This run uses the IHP SG13G2 PDK with a modified .lib file. The gates' delay, capacitance and power values were changed, so the results differ from those of the original IHP SG13G2. The other PDK files (.lef, .gds, wire RC) are unchanged.

**src/rtl/uart_tx.sv**
```systemverilog
// uart_tx: 8N1 UART transmitter with a valid/ready byte input and a one-entry holding register.
// Build option: define UART_TX_PARITY_EN to append an even-parity bit after D7.
module uart_tx #(
    parameter int unsigned CLK_RATE  = 100_000_000,
    parameter int unsigned BAUD_RATE = 1_000_000,
    parameter int unsigned STOP_BITS = 1
) (
    input  logic       clk,
    input  logic       areset,
    input  logic [7:0] data,
    input  logic       data_val,
    output logic       ready,
    output logic       tx,
    output logic       busy
);

    localparam int unsigned CLKS_PER_BAUD = int'(CLK_RATE / BAUD_RATE);
    localparam int unsigned CntW          = $clog2(CLKS_PER_BAUD + 1);
    localparam logic [CntW-1:0] BaudLast  = CntW'(CLKS_PER_BAUD);
    localparam logic [CntW-1:0] BaudOne   = CntW'(1);

    if (CLKS_PER_BAUD < 2) begin : g_bad_baud
        $error("uart_tx: CLK_RATE / BAUD_RATE must be at least 2");
    end
    if (STOP_BITS != 1 && STOP_BITS != 2) begin : g_bad_stop
        $error("uart_tx: STOP_BITS must be 1 or 2");
    end

`ifdef UART_TX_PARITY_EN
    typedef enum logic [2:0] {StIdle, StStart, StData, StParity, StStop} state_e;
`else
    typedef enum logic [1:0] {StIdle, StStart, StData, StStop} state_e;
`endif

    state_e          state_q, state_d;
    logic [CntW-1:0] baud_cnt_q, baud_cnt_d;
    logic [2:0]      bit_cnt_q, bit_cnt_d;
    logic            stop_cnt_q, stop_cnt_d;
    logic [7:0]      shift_q, shift_d;
    logic [7:0]      hold_q, hold_d;
    logic            hold_val_q, hold_val_d;
    logic            tx_q, tx_d;
`ifdef UART_TX_PARITY_EN
    logic            parity_q, parity_d;
`endif

    logic       handshake;
    logic       baud_end;
    logic       stop_last;
    logic       frame_end;
    logic       load;
    logic [7:0] load_byte;

    assign handshake = data_val && ready;
    assign baud_end  = (baud_cnt_q == BaudLast);
    assign stop_last = (STOP_BITS == 1) || stop_cnt_q;
    assign frame_end = (state_q == StStop) && baud_end && stop_last;

    always_comb begin
        state_d    = state_q;
        baud_cnt_d = baud_cnt_q;
        bit_cnt_d  = bit_cnt_q;
        stop_cnt_d = stop_cnt_q;
        shift_d    = shift_q;
        hold_d     = hold_q;
        hold_val_d = hold_val_q;
        load       = 1'b0;
        load_byte  = data;

        if (state_q != StIdle) begin
            baud_cnt_d = baud_end ? BaudOne : baud_cnt_q + BaudOne;
        end

        unique case (state_q)
            StIdle: begin
                if (handshake) load = 1'b1;
            end
            StStart: begin
                if (baud_end) begin
                    state_d   = StData;
                    bit_cnt_d = 3'd0;
                end
            end
            StData: begin
                if (baud_end) begin
                    if (bit_cnt_q == 3'd7) begin
`ifdef UART_TX_PARITY_EN
                        state_d = StParity;
`else
                        state_d = StStop;
`endif
                        stop_cnt_d = 1'b0;
                    end else begin
                        shift_d   = {1'b0, shift_q[7:1]};
                        bit_cnt_d = bit_cnt_q + 3'd1;
                    end
                end
            end
`ifdef UART_TX_PARITY_EN
            StParity: begin
                if (baud_end) begin
                    state_d    = StStop;
                    stop_cnt_d = 1'b0;
                end
            end
`endif
            StStop: begin
                if (baud_end) begin
                    if (!stop_last) begin
                        stop_cnt_d = 1'b1;
                    end else if (hold_val_q) begin
                        load       = 1'b1;
                        load_byte  = hold_q;
                        hold_val_d = 1'b0;
                    end else if (handshake) begin
                        load = 1'b1;
                    end else begin
                        state_d = StIdle;
                    end
                end
            end
            default: state_d = StIdle;
        endcase

        // A new frame starts on the next cycle with no idle gap.
        if (load) begin
            state_d    = StStart;
            shift_d    = load_byte;
            baud_cnt_d = BaudOne;
        end

        if (handshake && state_q != StIdle && !frame_end) begin
            hold_d     = data;
            hold_val_d = 1'b1;
        end

        if (state_d == StIdle) baud_cnt_d = '0;

`ifdef UART_TX_PARITY_EN
        parity_d = load ? ^load_byte : parity_q;
`endif

        // tx is registered, so it is decoded from the next state.
        unique case (state_d)
            StStart:  tx_d = 1'b0;
            StData:   tx_d = shift_d[0];
`ifdef UART_TX_PARITY_EN
            StParity: tx_d = parity_d;
`endif
            default:  tx_d = 1'b1;
        endcase
    end

    always_ff @(posedge clk or posedge areset) begin
        if (areset) begin
            state_q    <= StIdle;
            baud_cnt_q <= '0;
            bit_cnt_q  <= 3'd0;
            stop_cnt_q <= 1'b0;
            shift_q    <= 8'h00;
            hold_q     <= 8'h00;
            hold_val_q <= 1'b0;
            tx_q       <= 1'b1;
`ifdef UART_TX_PARITY_EN
            parity_q   <= 1'b0;
`endif
        end else begin
            state_q    <= state_d;
            baud_cnt_q <= baud_cnt_d;
            bit_cnt_q  <= bit_cnt_d;
            stop_cnt_q <= stop_cnt_d;
            shift_q    <= shift_d;
            hold_q     <= hold_d;
            hold_val_q <= hold_val_d;
            tx_q       <= tx_d;
`ifdef UART_TX_PARITY_EN
            parity_q   <= parity_d;
`endif
        end
    end

    assign ready = ~hold_val_q;
    assign tx    = tx_q;
    assign busy  = (state_q != StIdle) || hold_val_q;

endmodule

```
**config.mk**
```make
export PLATFORM = ihp-sg13g2
export DESIGN_NAME = uart_tx
export DESIGN_NICKNAME = d
export VERILOG_FILES = /design/src/rtl/uart_tx.sv
export SDC_FILE = /design/constraint.sdc
export NUM_CORES = 1
export LEC_CHECK = 0
export BUFFER_PORTS_ARGS = -buffer_cell sg13g2_buf_2
export CORE_AREA = 17 17 107 110
export CTS_BUF_LIST = sg13g2_buf_8
export DETAILED_ROUTE_END_ITERATION = 10
export DIE_AREA = 0 0 124 127
export LIB_FILES = /design/modified/sg13g2_stdcell_typ_1p20V_25C.lib
export PLACE_DENSITY = 0.51
export SLEW_MARGIN = 20
export SYNTH_ARGS = -nofsm -noshare
export SYNTH_HDL_FRONTEND = slang
export SYNTH_SLANG_ARGS = --single-unit
```
**constraint.sdc**
```tcl
create_clock -name clk -period 0.8 [get_ports clk]
set_input_delay 0.12 -clock clk [delete_from_list [all_inputs] [get_ports clk]]
set_output_delay 0.12 -clock clk [all_outputs]
set_load 0.02 [all_outputs]
```
**ihp-sg13g2_excerpts/config.mk**
```make
# From ihp-sg13g2/config.mk (excerpt)
# A value set with ?= is a default, which the design's own settings replace.
export DONT_USE_CELLS += \
sg13g2_lgcp_1 \
sg13g2_sighold \
sg13g2_slgcp_1 \
sg13g2_dfrbp_2
export IO_PLACER_V ?= Metal2
export IO_PLACER_H ?= Metal3
export CORE_MARGIN ?= 17.5
export PLACE_DENSITY ?= 0.65
export MIN_ROUTING_LAYER    ?= Metal2
export MAX_ROUTING_LAYER    ?= Metal5
```
**ihp-sg13g2_excerpts/tech.lef**
```lef
# From ihp-sg13g2/lef/sg13g2_tech.lef (excerpt)
LAYER Metal1
  TYPE ROUTING ;
  DIRECTION HORIZONTAL ;
  PITCH 0.42 ;
  WIDTH 0.16 ;
END Metal1
LAYER Metal2
  TYPE ROUTING ;
  DIRECTION VERTICAL ;
  PITCH 0.48 ;
  WIDTH 0.20 ;
END Metal2
LAYER Metal3
  TYPE ROUTING ;
  DIRECTION HORIZONTAL ;
  PITCH 0.42 ;
  WIDTH 0.20 ;
END Metal3
LAYER Metal4
  TYPE ROUTING ;
  DIRECTION VERTICAL ;
  PITCH 0.48 ;
  WIDTH 0.20 ;
END Metal4
LAYER Metal5
  TYPE ROUTING ;
  DIRECTION HORIZONTAL ;
  PITCH 0.42 ;
  WIDTH 0.20 ;
END Metal5
# From ihp-sg13g2/lef/sg13g2_stdcell.lef (excerpt)
SITE CoreSite
  CLASS CORE ;
  SIZE 0.48 BY 3.78 ;
END CoreSite
```
**ihp-sg13g2_excerpts/setRC.tcl**
```tcl
# From ihp-sg13g2/setRC.tcl (excerpt)
# kohm/um and pF/um, for estimates until the routed wires are extracted.
set_layer_rc -layer Metal2 -resistance 2.53519E-03 -capacitance 1.69121E-04
set_layer_rc -layer Metal3 -resistance 1.54329E-03 -capacitance 1.82832E-04
set_layer_rc -layer Metal4 -resistance 6.31424E-04 -capacitance 1.66454E-04
set_layer_rc -layer Metal5 -resistance 6.84051E-04 -capacitance 8.57431E-05
set_wire_rc -signal -resistance 2.07259E-03 -capacitance 1.73072E-04
set_wire_rc -clock -resistance 2.48603E-03 -capacitance 1.44812E-04
```
**ihp-sg13g2_excerpts/modified/cells.lib**
```liberty
/* modified .lib: these are not the original PDK's values */
/* Excerpt of the modified library that the flow read. Cells: for some kinds of gate, the type with
   the most total area after synthesis (run 1). It also covers part of the worst setup path after
   layout (run 1). Some of that path's arcs have their delay table, with only the index points near
   the path's slews and loads. Of an arc's conditions, only those that set its delay on the path are
   kept. Further tables are examples, with their first few index points only. Other cells,
   attributes and tables are omitted. */
/* /design/modified/sg13g2_stdcell_typ_1p20V_25C.lib (modified) */
library (sg13g2_stdcell_typ_1p20V_25C) {
  delay_model : table_lookup;
  capacitive_load_unit (1,pf);
  leakage_power_unit : "1pW";
  time_unit : "1ns";
  voltage_unit : "1V";
  input_threshold_pct_fall : 50;
  input_threshold_pct_rise : 50;
  nom_voltage : 1.2;
  output_threshold_pct_fall : 50;
  output_threshold_pct_rise : 50;
  slew_lower_threshold_pct_fall : 20;
  slew_lower_threshold_pct_rise : 20;
  slew_upper_threshold_pct_fall : 80;
  slew_upper_threshold_pct_rise : 80;
  power_lut_template (POWER_7x7ds1) {
    variable_1 : input_transition_time;
    variable_2 : total_output_net_capacitance;
  }
  lu_table_template (TIMING_DELAY_7x7ds1) {
    variable_1 : input_net_transition;
    variable_2 : total_output_net_capacitance;
  }
  power_lut_template (passive_POWER_7x1ds1) {
    variable_1 : input_transition_time;
  }
  cell (sg13g2_a22oi_1) {
    area : 10.8486;
    cell_leakage_power : 62.4893;
    pin (Y) {
      direction : "output";
      function : "!((A1*A2)+(B1*B2))";
      timing () {
        related_pin : "A1";
        timing_sense : negative_unate;
        timing_type : combinational;
        cell_rise (TIMING_DELAY_7x7ds1) {
          index_1 ("0.0186, 0.0966");
          index_2 ("0.001, 0.0234, 0.039");
          values ( \
            "0.0421787, 0.144729, 0.215078", \
            "0.0639818, 0.170708, 0.241348" \
          );
        }
      }
    }
    pin (A1) {
      direction : "input";
      capacitance : 0.00360019;
    }
    pin (A2) {
      direction : "input";
      capacitance : 0.003591;
    }
    pin (B1) {
      direction : "input";
      capacitance : 0.00352393;
    }
    pin (B2) {
      direction : "input";
      capacitance : 0.00349785;
    }
  }
  cell (sg13g2_and4_1) {
    area : 14.5152;
    cell_leakage_power : 91.1454;
    pin (X) {
      direction : "output";
      function : "(A*B*C*D)";
      timing () {
        related_pin : "A";
        timing_sense : positive_unate;
        timing_type : combinational;
        cell_rise (TIMING_DELAY_7x7ds1) {
          index_1 ("0.0186, 0.0966");
          index_2 ("0.001, 0.0234");
          values ( \
            "0.0887507, 0.153387", \
            "0.112211, 0.177382" \
          );
        }
      }
    }
    pin (A) {
      direction : "input";
      capacitance : 0.0031281;
    }
    pin (B) {
      direction : "input";
      capacitance : 0.00329444;
    }
    pin (C) {
      direction : "input";
      capacitance : 0.00328837;
    }
    pin (D) {
      direction : "input";
      capacitance : 0.00329888;
    }
  }
  cell (sg13g2_buf_4) {
    area : 14.5152;
    cell_leakage_power : 131.568;
    pin (X) {
      direction : "output";
      function : "A";
      timing () {
        related_pin : "A";
        timing_sense : positive_unate;
        timing_type : combinational;
        cell_rise (TIMING_DELAY_7x7ds1) {
          index_1 ("0.0186, 0.0966, 0.174");
          index_2 ("0.001, 0.0936, 0.156");
          values ( \
            "0.0545643, 0.112783, 0.14668", \
            "0.0866727, 0.145803, 0.179523", \
            "0.109393, 0.170427, 0.204018" \
          );
        }
      }
    }
    pin (A) {
      direction : "input";
      capacitance : 0.00455364;
    }
  }
  cell (sg13g2_dfrbpq_1) {
    area : 48.9888;
    cell_leakage_power : 285.889;
    pin (Q) {
      direction : "output";
      function : "IQ";
    }
    pin (CLK) {
      direction : "input";
      capacitance : 0.0026312;
      internal_power () {
        rise_power (passive_POWER_7x1ds1) {
          index_1 ("0.0186, 0.0966");
          values ( \
            "0.00839557, 0.00810198" \
          );
        }
      }
    }
    pin (D) {
      direction : "input";
      capacitance : 0.00134864;
    }
    pin (RESET_B) {
      direction : "input";
      capacitance : 0.00483233;
    }
    ff (IQ,IQN) {
      clear : "RESET_B'";
      clocked_on : "CLK";
      next_state : "D";
    }
  }
  cell (sg13g2_dfrbpq_2) {
    area : 50.8032;
    pin (Q) {
      direction : "output";
      function : "IQ";
      timing () {
        related_pin : "CLK";
        timing_sense : non_unate;
        timing_type : rising_edge;
        cell_fall (TIMING_DELAY_7x7ds1) {
          index_1 ("0.0186, 0.0966");
          index_2 ("0.001, 0.0468");
          values ( \
            "0.100078, 0.137501", \
            "0.122624, 0.160004" \
          );
        }
      }
    }
    pin (CLK) {
      direction : "input";
      capacitance : 0.00264011;
    }
    pin (D) {
      direction : "input";
      capacitance : 0.00135212;
    }
    pin (RESET_B) {
      direction : "input";
      capacitance : 0.00487418;
    }
    ff (IQ,IQN) {
      clear : "RESET_B'";
      clocked_on : "CLK";
      next_state : "D";
    }
  }
  cell (sg13g2_inv_1) {
    area : 5.4432;
    cell_leakage_power : 45.9923;
    pin (Y) {
      direction : "output";
      function : "!(A)";
      timing () {
        related_pin : "A";
        timing_sense : negative_unate;
        timing_type : combinational;
        cell_rise (TIMING_DELAY_7x7ds1) {
          index_1 ("0.0186, 0.0966");
          index_2 ("0.001, 0.0234, 0.039");
          values ( \
            "0.0185082, 0.0764072, 0.115323", \
            "0.0358501, 0.114641, 0.155108" \
          );
        }
      }
    }
    pin (A) {
      direction : "input";
      capacitance : 0.00361299;
    }
  }
  cell (sg13g2_mux2_1) {
    area : 18.144;
    cell_leakage_power : 155.194;
    pin (X) {
      direction : "output";
      function : "(!S*A0)+(S*A1)";
      timing () {
        related_pin : "S";
        timing_sense : negative_unate;
        timing_type : combinational;
        when : "(A0 * !A1)";
        cell_fall (TIMING_DELAY_7x7ds1) {
          index_1 ("0.0966, 0.174");
          index_2 ("0.001, 0.0234");
          values ( \
            "0.128994, 0.178498", \
            "0.14495, 0.194365" \
          );
        }
      }
      internal_power () {
        related_pin : "S";
        rise_power (POWER_7x7ds1) {
          index_1 ("0.0186, 0.0966");
          index_2 ("0.001, 0.0234, 0.039");
          values ( \
            "0.00962138, 0.0100248, 0.010054", \
            "0.00952456, 0.00990753, 0.00996944" \
          );
        }
      }
    }
    pin (A0) {
      direction : "input";
      capacitance : 0.00278055;
    }
    pin (A1) {
      direction : "input";
      capacitance : 0.00288461;
    }
    pin (S) {
      direction : "input";
      capacitance : 0.00505031;
    }
  }
  cell (sg13g2_nand2b_1) {
    area : 9.072;
    cell_leakage_power : 51.4472;
    pin (Y) {
      direction : "output";
      function : "!(!A_N*B)";
    }
    pin (A_N) {
      direction : "input";
      capacitance : 0.00206281;
    }
    pin (B) {
      direction : "input";
      capacitance : 0.00278334;
    }
  }
  cell (sg13g2_nand4_1) {
    area : 10.8864;
    pin (Y) {
      direction : "output";
      function : "!(A*B*C*D)";
      timing () {
        related_pin : "A";
        timing_sense : negative_unate;
        timing_type : combinational;
        cell_fall (TIMING_DELAY_7x7ds1) {
          index_1 ("0.0966, 0.174");
          index_2 ("0.001, 0.0234");
          values ( \
            "0.0541345, 0.175176", \
            "0.0661069, 0.196784" \
          );
        }
      }
    }
    pin (A) {
      direction : "input";
      capacitance : 0.00264135;
    }
    pin (B) {
      direction : "input";
      capacitance : 0.00276951;
    }
    pin (C) {
      direction : "input";
      capacitance : 0.00278674;
    }
    pin (D) {
      direction : "input";
      capacitance : 0.00275939;
    }
  }
  cell (sg13g2_nor2_1) {
    area : 7.2576;
    cell_leakage_power : 35.6571;
    pin (Y) {
      direction : "output";
      function : "!(A+B)";
    }
    pin (A) {
      direction : "input";
      capacitance : 0.00304068;
    }
    pin (B) {
      direction : "input";
      capacitance : 0.00291906;
    }
  }
  cell (sg13g2_nor4_2) {
    area : 21.7728;
    pin (Y) {
      direction : "output";
      function : "!(A+B+C+D)";
      timing () {
        related_pin : "A";
        timing_sense : negative_unate;
        timing_type : combinational;
        cell_rise (TIMING_DELAY_7x7ds1) {
          index_1 ("0.0186, 0.0966");
          index_2 ("0.001, 0.0468");
          values ( \
            "0.0756187, 0.262558", \
            "0.0929288, 0.280242" \
          );
        }
      }
    }
    pin (A) {
      direction : "input";
      capacitance : 0.00575888;
    }
    pin (B) {
      direction : "input";
      capacitance : 0.00571716;
    }
    pin (C) {
      direction : "input";
      capacitance : 0.00567206;
    }
    pin (D) {
      direction : "input";
      capacitance : 0.00553397;
    }
  }
  cell (sg13g2_o21ai_1) {
    area : 9.072;
    cell_leakage_power : 106.378;
    pin (Y) {
      direction : "output";
      function : "!((A1+A2)*B1)";
      timing () {
        related_pin : "A1";
        timing_sense : negative_unate;
        timing_type : combinational;
        cell_rise (TIMING_DELAY_7x7ds1) {
          index_1 ("0.0186, 0.0966, 0.174");
          index_2 ("0.001, 0.0234, 0.039");
          values ( \
            "0.0360944, 0.120759, 0.178731", \
            "0.0514881, 0.138257, 0.196383", \
            "0.0614974, 0.153233, 0.211571" \
          );
        }
      }
      internal_power () {
        related_pin : "B1";
        rise_power (POWER_7x7ds1) {
          index_1 ("0.0186, 0.0966, 0.174");
          index_2 ("0.001, 0.0234");
          values ( \
            "0.00108747, 0.00141724", \
            "0.000988987, 0.00126568", \
            "0.0010842, 0.0011728" \
          );
        }
      }
    }
    pin (A1) {
      direction : "input";
      capacitance : 0.00296696;
    }
    pin (A2) {
      direction : "input";
      capacitance : 0.00293973;
    }
    pin (B1) {
      direction : "input";
      capacitance : 0.00282447;
    }
  }
  cell (sg13g2_or4_1) {
    area : 14.5152;
    cell_leakage_power : 59.5723;
    pin (X) {
      direction : "output";
      function : "(A+B+C+D)";
      timing () {
        related_pin : "A";
        timing_sense : positive_unate;
        timing_type : combinational;
        cell_rise (TIMING_DELAY_7x7ds1) {
          index_1 ("0.0186, 0.0966, 0.174");
          index_2 ("0.001, 0.0234");
          values ( \
            "0.0358015, 0.0727112", \
            "0.0586339, 0.0954625", \
            "0.0744115, 0.111895" \
          );
        }
      }
    }
    pin (A) {
      direction : "input";
      capacitance : 0.00310542;
    }
    pin (B) {
      direction : "input";
      capacitance : 0.00299658;
    }
    pin (C) {
      direction : "input";
      capacitance : 0.00295727;
    }
    pin (D) {
      direction : "input";
      capacitance : 0.00285875;
    }
  }
  cell (sg13g2_xnor2_1) {
    area : 14.5152;
    cell_leakage_power : 107.122;
    pin (Y) {
      direction : "output";
      function : "!(A^B)";
      timing () {
        related_pin : "A";
        timing_sense : non_unate;
        timing_type : combinational;
        cell_rise (TIMING_DELAY_7x7ds1) {
          index_1 ("0.0186, 0.0966");
          index_2 ("0.001, 0.0234, 0.039");
          values ( \
            "0.0375333, 0.128626, 0.190679", \
            "0.0565371, 0.150822, 0.213127" \
          );
        }
      }
    }
    pin (A) {
      direction : "input";
      capacitance : 0.00607153;
    }
    pin (B) {
      direction : "input";
      capacitance : 0.00549537;
    }
  }
}
```
The following results are with the modified .lib, not the original.
# Word-level counts from Yosys, hierarchy flattened
# Index checks and enable logic that the tools add are counted.
[classes]
bitwise = 1
addsub = 2
reduce_logical = 18
n_mux = 31
eq_ne = 11
[op_table]
columns = ["cell", "n"]
rows = [
  ["8-bit 2-to-1 mux", 7],
  ["7-bit 2-to-1 mux", 4],
  ["2-bit 2-to-1 mux", 7],
  ["2-bit nonzero test", 6],
  ["3-bit 2-to-1 mux", 3],
  ["2-bit != test, second input constant", 4],
  ["7-bit by 1-bit adder with 7-bit output, second input constant", 1],
  ["7-bit equality test, second input constant", 1],
  ["2-bit equality test, second input constant", 3],
  ["1-bit 2-to-1 mux", 6],
  ["2-bit one-hot mux with 3 select lines", 1],
  ["3-bit one-hot mux with 2 select lines", 1],
  ["2-bit by 1-bit equality test with 1-bit output, second input constant", 2],
  ["1-bit logical AND", 4],
  ["2-bit logical NOT", 2],
  ["1-bit one-hot mux with 2 select lines", 2],
  ["4-bit AND reduction", 1],
  ["3-bit by 1-bit adder with 3-bit output, second input constant", 1],
  ["3-bit equality test, second input constant", 1],
  ["3-bit AND reduction", 1],
  ["3-bit nonzero test", 1],
  ["2-bit AND reduction", 1],
  ["1-bit logical NOT", 1],
  ["1-bit logical OR", 1],
  ["1-bit inverter", 1],
]
[word_totals]
wordCells = 71
register_bits = 30
in_bits = 11

# Depth between registers and ports, before layout
# Gate-level depths: netlist (run 1).
[logic_depth]
word_depth = 9
mapped_depth = 7
ltp_nobuf = 5

# Worst setup path after synthesis (run 1)
# Ideal clock, no wire load.
[synth_path]
path_kind = "flip-flop to flip-flop"
from = "register baud_cnt_q[0]"
to = "register shift_q[0]"
path_stages_with_launch = 6
slack_ns = -0.030
n_path_buf = 0
setup_ns = 0.071
t_arrival_ns = 0.759
path_cell_list = "dfrbpq_1 -> nor4_2 -> nand4_1 -> nor3_2 -> mux2_1 -> mux2_1"
[synth_via]
elab_chain_len = 4
elab_cells_between_ends = 8
[synth_rtl]
columns = ["item", "line_no", "source"]
rows = [
  ["from (decl)", "36", "logic [CntW-1:0] baud_cnt_q, baud_cnt_d;"],
  ["from (signal assigned)", "169", "baud_cnt_q <= baud_cnt_d;"],
  ["7-bit equality test *", "55", "assign baud_end = (baud_cnt_q == BaudLast);"],
  ["1-bit 2-to-1 mux (tied with other cells)", "108", "if (baud_end) begin"],
  ["1-bit one-hot mux with 2 select lines or 8-bit 2-to-1 mux (tied branches)", "74", "unique case (state_q)"],
  ["8-bit 2-to-1 mux *", "126", "if (load) begin"],
  ["net shift_d[0]", "39", "logic [7:0] shift_q, shift_d;"],
  ["to (signal assigned)", "172", "shift_q <= shift_d;"],
  ["to (decl)", "39", ""],
]
# Mark *: on every way through the listed nets, which the timed path passes. The rest lies on a longest branch. The select of a mux whose other input is x is not followed.
# A chain may end at the register's enable or synchronous reset.

# Worst setup path in the final report (run 1)
[layout_path]
from = "register baud_cnt_q[1]"
to = "register shift_q[0]"
# The elaborated chain is that of the path after synthesis.

# Use of the excerpt's cells after synthesis (run 1)
[synth_cells_by_type]
columns = ["cell", "n", "total_area_um2"]
rows = [
  ["dfrbpq_1", 30, 1469.7],
  ["mux2_1", 18, 326.6],
  ["o21ai_1", 12, 108.9],
  ["nand2b_1", 8, 72.6],
  ["nor2_1", 10, 72.6],
  ["a22oi_1", 6, 65.1],
  ["xnor2_1", 4, 58.1],
  ["and4_1", 3, 43.5],
  ["buf_4", 3, 43.5],
  ["inv_1", 7, 38.1],
  ["or4_1", 2, 29.0],
  ["nand4_1", 2, 21.8],
  ["nor4_2", 1, 21.8],
  ["other types (12)", 43, 417.3],
  ["total", 149, 2788.5],
]

# Slew, load and delay along the final worst setup path (run 1)
# Loads are pin plus wire capacitance. Wire resistance can move a delay away from a plain table lookup.
[layout_path_start]
path_kind = "flip-flop to flip-flop"
launch_clock_arrival_ns = 0.1295
[layout_path_arcs]
columns = ["cell", "pins", "edges", "wire_delay_in_ns", "in_slew_ns", "load_cap_pF", "arc_delay_ns", "out_arrival_ns"]
rows = [
  ["dfrbpq_2", "CLK -> Q", "rise -> fall", 0.0000, 0.0179, 0.0124, 0.1092, 0.2387],
  ["nor4_2", "A -> Y", "fall -> rise", 0.0002, 0.0194, 0.0171, 0.1412, 0.3801],
  ["nand4_1", "A -> Y", "rise -> fall", 0.0002, 0.1329, 0.0122, 0.1222, 0.5025],
  ["nor3_2", "C -> Y", "fall -> rise", 0.0001, 0.1125, 0.0230, 0.1200, 0.6226],
  ["mux2_1", "S -> X", "rise -> fall", 0.0003, 0.1229, 0.0037, 0.1404, 0.7633],
  ["mux2_1", "A0 -> X", "fall -> fall", 0.0000, 0.0276, 0.0023, 0.0789, 0.8422],
]
[layout_capture]
t_arrival_ns = 0.8423
required_time_ns = 0.8603
slack_ns = 0.0180

The following results are with the modified .lib, not the original.
==> out/qor.yml, run 1 <==
place:
  hpwl_um: 3590
  port-buffer-count: 13
  post-place-ws_ns: 0.0128
  gp_congestion: 0.461
  dp.cells: 179
yosys:
  synth_top_cell_area_share_pct: 52.7
  avgSynthCellArea_um2: 18.7
  syn_nets: 160
  synth_top_area_cell: "dfrbpq_1"
  synth.yosys.seq_area_share_pct: 52.7
  netlist_top_cells_area: "dfrbpq_1, mux2_1, o21ai_1"
  ys_warn_count: 1
  synth.distinct_cells: 25
  ys_ff_latch: 30
  syn_area_um2: 2790
  synthCells: 149
clock_network:
  cts_tree: "built"
  htree_levels: 3
  clock-sinks: 30
  insertion_delay_ns: 0.13
  clockRootBuffer: "buf_8"
  cts.path.max_buffers: 2
  cts_buffers: 9
  path_clk_slew_ns: 0.02
  cts_hold_buf: 0
global_routing:
  grt-busiest-layer: "Metal2"
  grt_max_degree: 9
  grt_pass1_vias: 1257
  grt-ovfl-total: 0
  metal3_usage_pct: 6.98
  track_usage_pct: 4.55
  grtUsagemetal2_pct: 12.0
  grt_pass1_wl_um: 7620
  grt_antenna_before_repair: 0
  grt_util_metal4_pct: 0
layout:
  final_cells: 193
  area_growth_pct: 19.8
  drive_gt1_share_pct: 16.6
  antennaDiodeCount: 0
  layout.nets: 204
setup_path:
  start_kind: "register"
  critPathSlowestCell: "nor4_2"
  worst-setup-path-type: "reg -> reg"
  path_common_cell: "mux2_1"
  crit_required_ns: 0.86
  slowest_delay_ns: 0.14
  cp_max_fo: 5
  cp_num_buf_inv: 0
  reg2reg_slack_ns: 0.02
  critPathTopFamily: "simple AND/OR/NAND/NOR gates"
  path_cells: "nor4_2, nand4_1, nor3_2, mux2_1, mux2_1"
  crit_arrival_ns: 0.84
  crit_path_end_kind: "register"
timing:
  tightest_slew_ns: 0.168
  clock_skew_ns: 0.00131
  max_freq_mhz: 1280
  finalWorstPathRequiredPeriod_ns: 0.782
  period_share_pct: 97.7
  relSlewSlack_pct: 93.3
  setup_viol: 0
  postLayoutSetupSlackWorst_ns: 0.0180
  drv_slew: 0
  drv_fanout: 0
  rsz0062_at_grt: "yes"
  fin_tns_setup_ns: 0
  final-hold-violation-count: 0
floorplanning:
  die_width_um: 124
  taps: 0
  io_pins: 14
  core_um2: 8100
  die_area_um2: 15700
  rows: 24
  initial_core_util_pct: 34.4
  chipHeight_um: 127
power_and_ir_drop:
  p_leak_nw: 164
  irDropWorstVdd_mv: 6.88
  power_density_nw_per_um2: 1040
route:
  wl_um: 4760
  firstDrtPassIters: 4
  drt_iter0_drc: 119
  drc: 0
  viasPerCell: 6.18
  wl_per_cell_um: 24.6
  drtAntennaViolNets: 0
  vias: 1193
run_status:
  status: "complete, no violations"
run:
  cap_violations: 0
worst_hold_path:
  hold_class: "in -> reg"
[path summary, 6_finish.rpt]
path / start / end / cells after the start
max reg2reg: baud_cnt_q[1] / shift_q[0] / 5
min reg2reg: shift_q[3] / shift_q[3] / 2
max in group asynchronous: areset / hold_q[1] / 4
min: data[1] / hold_q[1] / 2
min in group asynchronous: areset / bit_cnt_q[2] / 2
max: baud_cnt_q[1] / shift_q[0] / 5
[flip-flops by register name, summed over array words and instances (netlist names)]
name	flops
hold_val_q	1
shift_q	8
tx	1
bit_cnt_q	3
state_q	2
baud_cnt_q	7
hold_q	8
[cell usage after synthesis]
master / n
dfrbpq_1: 30
mux2_1: 18
o21ai_1: 12
nor2_1: 10
nand2_1: 9
nand2b_1: 8
inv_1: 7
a21oi_1: 6
a22oi_1: 6
nor3_1: 6
buf_1: 5
a221oi_1: 4
nand3_1: 4
xnor2_1: 4
and4_1: 3
buf_4: 3
xor2_1: 3
nand4_1: 2
nor2b_1: 2
or4_1: 2
a21o_1: 1
and2_1: 1
and3_1: 1
nor3_2: 1
nor4_2: 1
[cells in the final DEF, fill, tap and decap left out, drive strengths merged]
cell type  Yosys  layout
buf            8      50
dfrbpq        30      30
mux2          18      18
o21ai         12      12
nor2          10      10
inv            7       9
nand2          9       9
nand2b         8       8
nor3           7       7
a21oi          6       6
a22oi          6       6
nand3          4       4
a221oi         4       4
xnor2          4       4
and4           3       3
xor2           3       3
nor2b          2       2
or4            2       2
nand4          2       2
nor4           1       1
and3           1       1
and2           1       1
a21o           1       1
[routing by layer]
layer,vias up,routed length (um)
Metal1,650,-
Metal4,0,102
Metal3,13,2070
Metal2,530,2590
Metal5,-,0
[through the flow]
stage,instance area (um2),util (%),hold slack [ns],power [W]
2_1_floorplan,2790,-,0.159,0.00213
3_3_place_gp,3080,38.0,0.165,0.00228
3_5_place_dp,3080,38.0,0.168,0.00230
4_1_cts,3300,40.7,0.120,0.00351
5_1_grt,3340,41.2,0.116,0.00366
6_report,3340,41.2,0.129,0.00349
[report_power, final]
part / internal [W] / switching [W] / total, W
combinational: 0.000201 / 0.000232 / 0.000433
sequential: 0.00178 / 0.0000973 / 0.00187
clock: 0.000731 / 0.000454 / 0.00118
total: 0.00271 / 0.000783 / 0.00349
[worst reg2reg max path: cells and delay by family, from the launching register on]
family	cells	stage delay, ns
simple gates	3	0.38
flops	1	0.11
mux	2	0.22
[final cells by class]
type,count,area (um2)
clock buffers,9,212
inverters,7,38.1
fillers,503,4760
clock inverters,2,10.9
flip-flops and latches,30,1470
repair buffers,41,406
multi-input cells,104,1200
[cell families after synthesis]
logic type | count (synthesis) | share of synthesized area, %
AOI/OAI and AO/OA | 29 | 10.7
xor gates and xnor gates | 7 | 3.64
buffers and inverters | 15 | 4.23
DFF | 30 | 52.7
muxes | 18 | 11.7
and+or+nand+nor | 50 | 17.0
[repair_timing]
| item | in CTS | in global routing |
|---|---|---|
| resized for setup | 0 | 2 |
| setup buffers | 0 | 3 |
| endpoints found under the setup margin | 0 | 18 |
Note: power is estimated with default switching activity, not from simulation.
==> run 2: changes to the inputs <==
Settings changed: PLACE_DENSITY 0.51 to 0.49.
Clock period 0.8 ns to 0.97 ns, I/O delays scaled along.
The following results are with the modified .lib, not the original.
==> out/qor.yml, run 2 (synthesis results as in run 1) <==
timing:
  drv_slew: 0
  final-hold-violation-count: 0
  relSlewSlack_pct: 87.1
  clock_skew_ns: 0.00156
  fin_tns_setup_ns: 0
  rsz0062_at_grt: "no"
  hold_ws_ns: 0.155
  drv_fanout: 0
  finalWorstPathRequiredPeriod_ns: 0.893
  setup_viol: 0
  tightest_slew_ns: 0.323
  period_share_pct: 92.1
  max_freq_mhz: 1120
floorplanning:
  die_width_um: 124
  core_um2: 8100
  chipHeight_um: 127
  taps: 0
  rows: 24
  initial_core_util_pct: 34.4
  io_pins: 14
  die_area_um2: 15700
power_and_ir_drop:
  irDropWorstVdd_mv: 8.20
  p_leak_nw: 167
  power_density_nw_per_um2: 876
route:
  drt_iter0_drc: 109
  drtAntennaViolNets: 0
  drc: 0
  wl_um: 4500
  viasPerCell: 6.58
  firstDrtPassIters: 4
  wl_per_cell_um: 24.4
  vias: 1211
layout:
  layout_commonest_cell: "dfrbpq_1"
  layout_top_registers: "hold_q: 8 flops, shift_q: 8 flops, baud_cnt_q: 7 flops"
  antennaDiodeCount: 0
  layout.nets: 195
  final_cells: 184
  final_cell_mix: "dfrbpq_1, mux2_1, buf_1"
  final_cell_area_um2: 3220
  area_growth_pct: 15.5
  n_fill_cell: 506
  seqCellArea_um2: 1470
  postLayoutCoreUtil_pct: 39.8
  drive_gt1_share_pct: 14.7
  multiInputGateArea_um2: 1200
clock_network:
  clock-sinks: 30
  htree_levels: 3
  insertion_delay_ns: 0.13
  ctsResizeCount: 0
  cts.path.max_buffers: 2
  clockRootBuffer: "buf_8"
  cts_buffers: 9
  cts_tree: "built"
  path_clk_slew_ns: 0.02
global_routing:
  grt_pass1_wl_um: 7500
  grt_pass1_vias: 1257
  grt-ovfl-total: 0
  track_usage_pct: 4.48
  grt_antenna_before_repair: 0
  grt_max_degree: 9
run:
  cap_violations: 0
place:
  dp.cells: 171
  placed_cell_area_um2: 2980
  gp_congestion: 0.460
  port-buffer-count: 13
  hpwl_um: 3400
setup_path:
  crit_required_ns: 1.03
  reg2reg_depth: 5
  cp_max_fo: 8
  crit_arrival_ns: 0.95
  worst-setup-path-type: "reg -> reg"
  start_kind: "register"
  crit_path_end_kind: "register"
run_status:
  status: "complete, no violations"
worst_hold_path:
  hold_class: "in -> reg"
  hold_depth: 2
[run 2: layout make-up]
type                            count  share of cell area, %
Multi-Input combinational cell    104                   37.3
Inverter                            7                   1.18
Sequential cell                    30                   45.6
Timing Repair Buffer               32                   9.01
Clock inverter                      2                  0.338
Clock buffer                        9                   6.59
[run 2: worst paths after layout]
kind / startpoint / to / slack [ns]
max in group asynchronous: areset / bit_cnt_q[0] / 0.49
hold reg to reg: shift_q[2] / shift_q[2] / 0.17
hold / removal: data[2] / hold_q[2] / 0.15
setup reg to reg: baud_cnt_q[1] / shift_q[5] / 0.08
min in group asynchronous: areset / baud_cnt_q[1] / 0.26
setup / recovery: baud_cnt_q[1] / shift_q[5] / 0.08
[run 2: where the power goes]
part | total, W | switching, W | internal, W
clock | 0.000966 | 0.000363 | 0.000602
sequential | 0.00156 | 0.0000989 | 0.00146
combinational | 0.000296 | 0.000150 | 0.000146
[run 2: what timing repair did]
item,in CTS,in global routing
hold buffers,0,0
endpoints found under the hold margin,0,0
endpoints found under the setup margin,0,6
setup buffers,0,2
[run 2: worst max-delay path, cell delays in order, from the launching register on]
cell	delay, ns
dfrbpq_1	0.13
nor4_2	0.15
and4_1	0.28
mux2_1	0.16
a22oi_1	0.07
o21ai_1	0.03
[run 2: stage by stage]
stage | power [W] | setup WS, ns
5_1_grt | 0.00296 | 0.0000940
2_1_floorplan | 0.00176 | 0.140
4_1_cts | 0.00284 | 0.0551
3_3_place_gp | 0.00186 | 0.0968
3_5_place_dp | 0.00186 | 0.0629
6_report | 0.00282 | 0.0768
[run 2: per-layer routing]
metal	track usage (%)	wire (um)
Metal3	7.18	2140
Metal4	0	81
Metal5	0	0
Metal2	11.3	2280
